[src/rtl/bus_arbiter.sv]
// Two-master round-robin arbiter for the shared memory_controller slave port.
// Ownership is held for the owner's whole CYC; a watchdog aborts strobes that are never acknowledged.
module bus_arbiter #(
  parameter int DATA_SIZE      = 32,
  parameter int ADDR_SIZE      = 32,
  parameter int TIMEOUT_CYCLES = 256
) (
  input  logic                   CLK_I,
  input  logic                   RST_I,
  input  logic                   m0_CYC_I,
  input  logic                   m0_STB_I,
  input  logic                   m0_WE_I,
  input  logic [DATA_SIZE/8-1:0] m0_SEL_I,
  input  logic [ADDR_SIZE-1:0]   m0_ADR_I,
  input  logic [DATA_SIZE-1:0]   m0_DAT_I,
  output logic [DATA_SIZE-1:0]   m0_DAT_O,
  output logic                   m0_ACK_O,
  output logic                   m0_ERR_O,
  input  logic                   m1_CYC_I,
  input  logic                   m1_STB_I,
  input  logic                   m1_WE_I,
  input  logic [DATA_SIZE/8-1:0] m1_SEL_I,
  input  logic [ADDR_SIZE-1:0]   m1_ADR_I,
  input  logic [DATA_SIZE-1:0]   m1_DAT_I,
  output logic [DATA_SIZE-1:0]   m1_DAT_O,
  output logic                   m1_ACK_O,
  output logic                   m1_ERR_O,
  output logic                   s_CYC_O,
  output logic                   s_STB_O,
  output logic                   s_WE_O,
  output logic [DATA_SIZE/8-1:0] s_SEL_O,
  output logic [ADDR_SIZE-1:0]   s_ADR_O,
  output logic [DATA_SIZE-1:0]   s_DAT_O,
  input  logic [DATA_SIZE-1:0]   s_DAT_I,
  input  logic                   s_ACK_I,
  output logic [1:0]             gnt_O
);

  localparam int WD_W = $clog2(TIMEOUT_CYCLES) + 1;
  localparam logic [WD_W-1:0] WD_LAST =
    (TIMEOUT_CYCLES > 0) ? WD_W'(TIMEOUT_CYCLES - 1) : '0;

  typedef enum logic [1:0] {
    IDLE = 2'd0,
    GNT0 = 2'd1,
    GNT1 = 2'd2
  } state_t;

  state_t            state_q;
  logic              last_q;
  logic [WD_W-1:0]   wd_cnt_q;

  logic own_cyc;
  logic own_stb;
  logic abort;

  always_comb begin
    own_cyc = 1'b0;
    own_stb = 1'b0;
    case (state_q)
      GNT0: begin
        own_cyc = m0_CYC_I;
        own_stb = m0_STB_I;
      end
      GNT1: begin
        own_cyc = m1_CYC_I;
        own_stb = m1_STB_I;
      end
      default: ;
    endcase
  end

  // An ACK landing on the threshold cycle completes normally.
  assign abort = (TIMEOUT_CYCLES != 0) && own_stb && !s_ACK_I && (wd_cnt_q == WD_LAST);

  always_ff @(posedge CLK_I) begin
    if (RST_I) begin
      state_q  <= IDLE;
      last_q   <= 1'b1;
      wd_cnt_q <= '0;
    end else begin
      case (state_q)
        IDLE: begin
          if (m0_CYC_I && m1_CYC_I) state_q <= last_q ? GNT0 : GNT1;
          else if (m0_CYC_I)        state_q <= GNT0;
          else if (m1_CYC_I)        state_q <= GNT1;
        end
        GNT0: begin
          if (!m0_CYC_I) begin
            last_q  <= 1'b0;
            state_q <= m1_CYC_I ? GNT1 : IDLE;
          end
        end
        GNT1: begin
          if (!m1_CYC_I) begin
            last_q  <= 1'b1;
            state_q <= m0_CYC_I ? GNT0 : IDLE;
          end
        end
        default: state_q <= IDLE;
      endcase

      // Owner dropping CYC is exactly when the grant changes.
      if ((TIMEOUT_CYCLES == 0) || !own_cyc || !own_stb || s_ACK_I || abort)
        wd_cnt_q <= '0;
      else if (wd_cnt_q != '1)
        wd_cnt_q <= wd_cnt_q + WD_W'(1);
    end
  end

  assign gnt_O = {state_q == GNT1, state_q == GNT0};

  always_comb begin
    s_CYC_O  = 1'b0;
    s_STB_O  = 1'b0;
    s_WE_O   = 1'b0;
    s_SEL_O  = '0;
    s_ADR_O  = '0;
    s_DAT_O  = '0;
    m0_DAT_O = '0;
    m0_ACK_O = 1'b0;
    m0_ERR_O = 1'b0;
    m1_DAT_O = '0;
    m1_ACK_O = 1'b0;
    m1_ERR_O = 1'b0;
    case (state_q)
      GNT0: begin
        s_CYC_O  = m0_CYC_I && !abort;
        s_STB_O  = m0_STB_I && !abort;
        s_WE_O   = m0_WE_I;
        s_SEL_O  = m0_SEL_I;
        s_ADR_O  = m0_ADR_I;
        s_DAT_O  = m0_DAT_I;
        m0_DAT_O = s_DAT_I;
        m0_ACK_O = s_ACK_I;
        m0_ERR_O = abort;
      end
      GNT1: begin
        s_CYC_O  = m1_CYC_I && !abort;
        s_STB_O  = m1_STB_I && !abort;
        s_WE_O   = m1_WE_I;
        s_SEL_O  = m1_SEL_I;
        s_ADR_O  = m1_ADR_I;
        s_DAT_O  = m1_DAT_I;
        m1_DAT_O = s_DAT_I;
        m1_ACK_O = s_ACK_I;
        m1_ERR_O = abort;
      end
      default: ;
    endcase
  end

endmodule

[config.mk]
export PLATFORM = asap7
export DESIGN_NAME = bus_arbiter
export DESIGN_NICKNAME = d
export VERILOG_FILES = /design/src/rtl/bus_arbiter.sv
export SDC_FILE = /design/constraint.sdc
export NUM_CORES = 1
export LEC_CHECK = 0
export BUFFER_PORTS_ARGS = -buffer_cell BUFx2_ASAP7_75t_R
export CAP_MARGIN = 20
export CORE_UTILIZATION = 32
export CORNER = BC
export CTS_BUF_LIST = BUFx4_ASAP7_75t_R BUFx8_ASAP7_75t_R
export DETAILED_ROUTE_END_ITERATION = 10
export GPL_ROUTABILITY_DRIVEN = 0
export PLACE_DENSITY = 0.83
export SYNTH_ARGS = -nofsm -noshare
export SYNTH_HDL_FRONTEND = slang
export SYNTH_SLANG_ARGS = --single-unit
[constraint.sdc]
# times in ps, capacitances in fF
create_clock -name CLK_I -period 260 [get_ports CLK_I]
set_clock_uncertainty 5 [all_clocks]
set_input_delay 52 -clock CLK_I [delete_from_list [all_inputs] [get_ports CLK_I]]
set_output_delay 52 -clock CLK_I [all_outputs]
set_load 2 [all_outputs]
==> out/results.tsv, run 1 <==
stage	metric	value	unit
status	outcome	finished clean	
critical_path	cp.required	203	ps
global_route	grt_max_degree	38	
critical_path	reg2reg_slack	62	ps
placement	post-place-ws	28.4	ps
drt	routed_wl	1.50	mm
critical_path	ff2ff_path_depth	5	
final_layout	n_antenna_cell	0	
global_route	grt-ovfl-total	0	
sta	fmax	3890	MHz
die	die_area	124	µm²
critical_path	critPathCaptureType	output pin	
sta	finalSetupViolations	0	
critical_path	critPathArrivalTime	200	ps
sta	finalHoldViolations	0	
yosys	synth.net_count	421	
yosys	synth_seq_cells	12	
sta	worst_slack	2.61	ps
final_layout	stdcell_area	51.3	µm²
yosys	synth_top_area_cell	AO22x1	
final_layout	fin_cells	615	
yosys	syn_area	26.6	µm²
placement	postPlaceCellArea	50.5	µm²
yosys	synthTopCellsByCount	75 x AND3x1, 71 x AO22x1, 29 x BUFx2	
drt	drt_iter0_markers	90	
power	power.total	0.340	mW
drt	final_antenna_net_count	0	
yosys	syn_avg_cell_area	0.109	µm²
die	coreArea	80.8	µm²
critical_path	startpoint	wd_cnt_q[0]$_SDFFE_PP0P_	
clocking	numCtsBuffers	3	
power	p_per_area	6630	nW/µm²
power	ir_drop	1890	µV
sta	worstMarginPinSlew	73.9	ps
critical_path	r2r_end	wd_cnt_q[0]$_SDFFE_PP0P_	
clocking	clkTransAtPathRegs	12	ps
yosys	synth.area.top_cells	AO22x1 35%, AND3x1 25%, DFFHQNx1 13%	
yosys	synthCells	244	
sta	fin_crit	257	ps
run	max_cap_violations	0	
yosys	ys.flop_type	DFFHQNx1	
sta	finalCritPeriodShare	0.990	
final_layout	layout.nets	728	
clocking	clock_latency	36	ps
die	die_w	11.1	µm
yosys	synth.distinct_cells	21	
drt	viasPerCell	6.88	
min_path	hold_class	in2reg	
global_route	first_global_vias	3940	
die	num_rows	33	
final_layout	syn_to_final_growth	92.9	%
critical_path	crit_path_start_kind	flip-flop	
critical_path	crit_path_end	s_STB_O	
die	boundaryPins	318	
clocking	cts_tree	done	
sta	rsz0062_at_grt	yes	
clocking	holdBufCountCts	0	
die	die_h	11.1	µm
final_layout	drive_gt1_frac	0.641	
yosys	yosysMostFrequentCell	AND3x1	
final_layout	nFillCells	471	
clocking	clock-sinks	12	
critical_path	crit_fanout	4	
sta	max_slew_margin	0.769	
die	start_util	0.329	
yosys	yosysSeqAreaShare	0.132	
critical_path	setup.worst_path.class	reg2out	
drt	drc	0	
drt	drt-pass1-iter-count	4	
global_route	grt_pass1_wl	2.11	mm
drt	vias	4233	
drt	wl_per_cell	2.44	µm
clocking	h-tree-depth	1	
critical_path	r2r-start	wd_cnt_q[0]$_SDFFE_PP0P_	
yosys	synth_top_cell_area_share	0.350	
yosys	ys_warn_count	1	
placement	dp_hpwl	1.28	mm
placement	io_buffers	317	
sta	slew_violations	0	
global_route	track_usage	0.135	
yosys	synthArstFlopShare	0	
clocking	cts_root_buf	BUFx4	
power	leakagePower	32.0	nW
clocking	cts.path.max_buffers	2	
placement	place_inst	609	
-- metal layers --
layer  vias up  wire (µm)  track usage
M4         215        251       0.0800
M7           -          0            0
M3         474        650        0.258
M2        1985        416        0.248
M6           0          0            0
M1        1559          -            -
M5           0        180       0.0824
-- placed cells by master, fill, tap and decap left out, types with 2 or more instances in the layout --
| cell | instances |
|---|---|
| BUFx2 | 315 |
| AND3x1 | 75 |
| AO22x1 | 71 |
| BUFx3 | 14 |
| DFFHQNx1 | 12 |
| INVx1 | 11 |
| OA21x2 | 7 |
| OR4x1 | 6 |
| AO21x1 | 5 |
| NAND2x1 | 5 |
| NOR2x1 | 4 |
| AND2x2 | 3 |
| BUFx4 | 3 |
| AND2x4 | 2 |
| OR5x1 | 2 |
| OR3x1 | 2 |
| OAI21x1 | 2 |
| BUFx6f | 2 |
-- final cells by class --
class | count | area, µm² | share of cell area
timing repair buffer | 332 | 24.6 | 0.480
multi-input combinational | 191 | 20.5 | 0.399
sequential | 12 | 3.50 | 0.0682
tap | 66 | 1.92 | 0.0375
inverter | 11 | 0.481 | 0.00938
clock buffer | 3 | 0.306 | 0.00597
-- critical path, cell delays in order, from the launching register on --
cell,delay (ps)
DFFHQNx1,38
OR5x1,38
OR5x1,33
AO21x2,24
AND2x2,17
BUFx3,13
-- repair_timing --
item,in CTS,in global routing
resized for setup,1,5
setup buffers,3,0
pin swaps,0,4
endpoints found under the setup margin,5,61
-- cells by family (layout without fill, tap and decap cells) --
logic type | count (synthesis) | after routing | synth area share
and+or+nand+nor | 101 | 101 | 0.339
AOI/OAI and AO/OA | 89 | 89 | 0.420
buffers and inverters | 41 | 346 | 0.103
DFF | 12 | 12 | 0.132
xor gates and xnor gates | 1 | 1 | 0.00603
-- registers in the layout, summed over array words and instances, names as in the netlist --
| name | cells |
|---|---|
| last_q | 1 |
| state_q | 2 |
| wd_cnt_q | 9 |
-- stage by stage --
stage / hold slack (ps) / utilization / TNS [ps]
2_1_floorplan: 42.7 / - / 0
6_report: 22.8 / 0.635 / 0
3_3_place_gp: 44.2 / 0.625 / 0
4_1_cts: 22.9 / 0.632 / -0.385
5_1_grt: 22.6 / 0.635 / -1.31
3_5_place_dp: 45.2 / 0.625 / 0
-- how the worst min path moves through the flow --
stage | endpoint | slack [ps] | depth (start not counted) | from
2_1_floorplan | wd_cnt_q[7]$_SDFFE_PP0P_ | 43 | 2 | wd_cnt_q[7]$_SDFFE_PP0P_
3_3_place_gp | wd_cnt_q[7]$_SDFFE_PP0P_ | 44 | 2 | wd_cnt_q[7]$_SDFFE_PP0P_
3_5_place_dp | wd_cnt_q[7]$_SDFFE_PP0P_ | 45 | 2 | wd_cnt_q[7]$_SDFFE_PP0P_
4_1_cts | state_q[0]$_SDFFE_PP0P_ | 23 | 2 | m0_CYC_I
5_1_grt | state_q[0]$_SDFFE_PP0P_ | 23 | 2 | m0_CYC_I
6_report | state_q[0]$_SDFFE_PP0P_ | 23 | 2 | m0_CYC_I
-- where the power goes --
group / total (mW) / internal (mW) / switching (mW) / leakage [nW]
combinational: 0.217 / 0.119 / 0.0983 / 29.9
clock: 0.0502 / 0.0276 / 0.0226 / 0.228
sequential: 0.0724 / 0.0710 / 0.00131 / 1.94
total: 0.340 / 0.218 / 0.122 / 32.0
Note: power is estimated with default switching activity, not from simulation.
==> run 2, diff against run 1 <==
--- a/config.mk
+++ b/config.mk
@@ -9,7 +9,7 @@
 export CAP_MARGIN = 20
 export CORE_UTILIZATION = 32
 export CORNER = BC
-export CTS_BUF_LIST = BUFx4_ASAP7_75t_R BUFx8_ASAP7_75t_R
+export CTS_BUF_LIST = BUFx8_ASAP7_75t_R
 export DETAILED_ROUTE_END_ITERATION = 10
 export GPL_ROUTABILITY_DRIVEN = 0
 export PLACE_DENSITY = 0.83
==> run 2 against run 1 <==
Compared with the run above: total power grew 7.7%; combinational power is essentially flat; flip-flop and latch count is the same; non-clock buffer count is the same; cell count is the same; design area grew 0.31%; count of clock-buffer cells in the layout is the same.
==> out/results.tsv, run 2 (synthesized netlist as in run 1, its figures left out) <==
stage	metric	value	unit
status	outcome	finished clean	
critical_path	crit_fanout	4	
final_layout	ff_latch_area	3.50	µm²
power	leakagePower	32.2	nW
power	p_per_area	7110	nW/µm²
clocking	numCtsBuffers	3	
final_layout	layout.nets	728	
sta	rsz0062_at_grt	no	
drt	routed_wl	1.50	mm
critical_path	critPathArrivalTime	199	ps
min_path	hold_class	in2reg	
die	die_w	11.1	µm
critical_path	startpoint	wd_cnt_q[0]$_SDFFE_PP0P_	
clocking	clkTransAtPathRegs	9	ps
die	die_h	11.1	µm
die	num_rows	33	
final_layout	top_regs	wd_cnt_q: 9 flops, state_q: 2 flops, last_q: 1 flops	
sta	hold_slack	27.4	ps
sta	setup_tns	0	ps
final_layout	syn_to_final_growth	93.5	%
critical_path	critPathCaptureType	output pin	
power	power.total	0.366	mW
clocking	clock-sinks	12	
sta	finalCritPeriodShare	0.984	
placement	dp_hpwl	1.28	mm
sta	fin_crit	256	ps
run	max_cap_violations	0	
critical_path	crit_cells	5	
critical_path	cp_top_family	simple AND/OR/NAND/NOR gates	
final_layout	top_register	wd_cnt_q	
drt	wl_per_cell	2.45	µm
placement	postPlaceCellArea	50.5	µm²
clocking	h-tree-depth	1	
clocking	clock_latency	32	ps
critical_path	cp_common_cell	OR5x1	
global_route	first_global_vias	3944	
drt	drt_iter0_markers	128	
final_layout	final_cell_mix	317 x BUFx2, 75 x AND3x1, 71 x AO22x1	
clocking	holdBufCountCts	0	
final_layout	drive_gt1_frac	0.641	
placement	io_buffers	317	
clocking	cts_root_buf	BUFx8	
sta	worstMarginPinSlew	73.5	ps
critical_path	reg2reg_slack	62	ps
critical_path	path_buf_inv	1	
drt	vias	4211	
sta	slew_violations	0	
critical_path	ff2ff_path_depth	5	
global_route	grt_pass1_wl	2.11	mm
critical_path	r2r-start	wd_cnt_q[0]$_SDFFE_PP0P_	
critical_path	cp_cell_sequence	OR5x1, OR5x1, AO21x2, AND2x2, BUFx2	
drt	final_antenna_net_count	0	
sta	finalSetupViolations	0	
critical_path	setup.worst_path.class	reg2out	
final_layout	multi_input_area	20.5	µm²
clocking	cts_tree	done	
global_route	grt-ovfl-total	0	
critical_path	r2r_end	wd_cnt_q[0]$_SDFFE_PP0P_	
critical_path	crit_path_end	s_CYC_O	
die	start_util	0.329	
global_route	grt_max_degree	38	
die	die_area	124	µm²
clocking	cts.path.max_buffers	2	
sta	finalHoldViolations	0	
final_layout	largest_reg_flops	9	
final_layout	final_common_cell	BUFx2	
drt	viasPerCell	6.85	
final_layout	nFillCells	474	
critical_path	crit_slowest_cell	OR5x1	
critical_path	cp.required	203	ps
power	ir_drop	2490	µV
sta	max_slew_margin	0.770	
final_layout	stdcell_area	51.5	µm²
sta	fmax	3910	MHz
global_route	track_usage	0.136	
critical_path	critPathMaxStageDelay	37	ps
final_layout	n_antenna_cell	0	
critical_path	crit_path_start_kind	flip-flop	
drt	drc	0	
die	coreArea	80.8	µm²
drt	drt-pass1-iter-count	4	
die	boundaryPins	318	
[run 2: changes by cell type in the layout (fill, tap and decap cells not counted)]
cell | previous run | this run
BUFx2 | 315 | 317
BUFx8 | 0 | 3
BUFx4 | 3 | 0
BUFx4f | 1 | 0
BUFx3 | 14 | 13
[run 2: layout make-up]
class | instances | share of cell area
repair buffers | 332 | 0.477
multi-input cells | 191 | 0.398
flip-flops and latches | 12 | 0.0680
well taps | 66 | 0.0374
clock buffers | 3 | 0.0102
inverters | 11 | 0.00935
[run 2: what timing repair did]
action / in CTS / in global routing
gates resized for setup: 1 / 2
pin swaps: 0 / 2
setup endpoints to repair: 2 / 55
cloned: 0 / 0
setup buffers: 2 / 1
[run 2: per-stage QoR]
stage          setup WS, ps   util  std cells
2_1_floorplan          32.1      -        244
3_3_place_gp           30.7  0.625        609
3_5_place_dp           28.4  0.625        609
4_1_cts                2.42  0.634        614
5_1_grt               0.326  0.637        615
6_report               4.05  0.637        615
[run 2: where the power goes]
group	leakage (nW)	internal, mW	total, mW	switching (mW)
sequential	1.94	0.0715	0.0728	0.00132
combinational	29.8	0.119	0.217	0.0983
clock	0.457	0.0521	0.0763	0.0241
[run 2: worst min-delay path by stage]
stage	startpoint	depth (start not counted)	endpoint	slack, ps
after floorplan	wd_cnt_q[7]$_SDFFE_PP0P_	2	wd_cnt_q[7]$_SDFFE_PP0P_	43
after global placement	wd_cnt_q[7]$_SDFFE_PP0P_	2	wd_cnt_q[7]$_SDFFE_PP0P_	44
after detailed placement	wd_cnt_q[7]$_SDFFE_PP0P_	2	wd_cnt_q[7]$_SDFFE_PP0P_	45
after CTS	m0_CYC_I	2	state_q[0]$_SDFFE_PP0P_	27
after global routing	m0_CYC_I	2	state_q[0]$_SDFFE_PP0P_	28
final	m0_CYC_I	2	state_q[0]$_SDFFE_PP0P_	27
[run 2: routing by layer]
metal | GRT usage | wire length [µm]
M7 | 0 | 0
M6 | 0 | 0
M5 | 0.0834 | 180
M4 | 0.0800 | 255
M3 | 0.259 | 655
M2 | 0.247 | 413
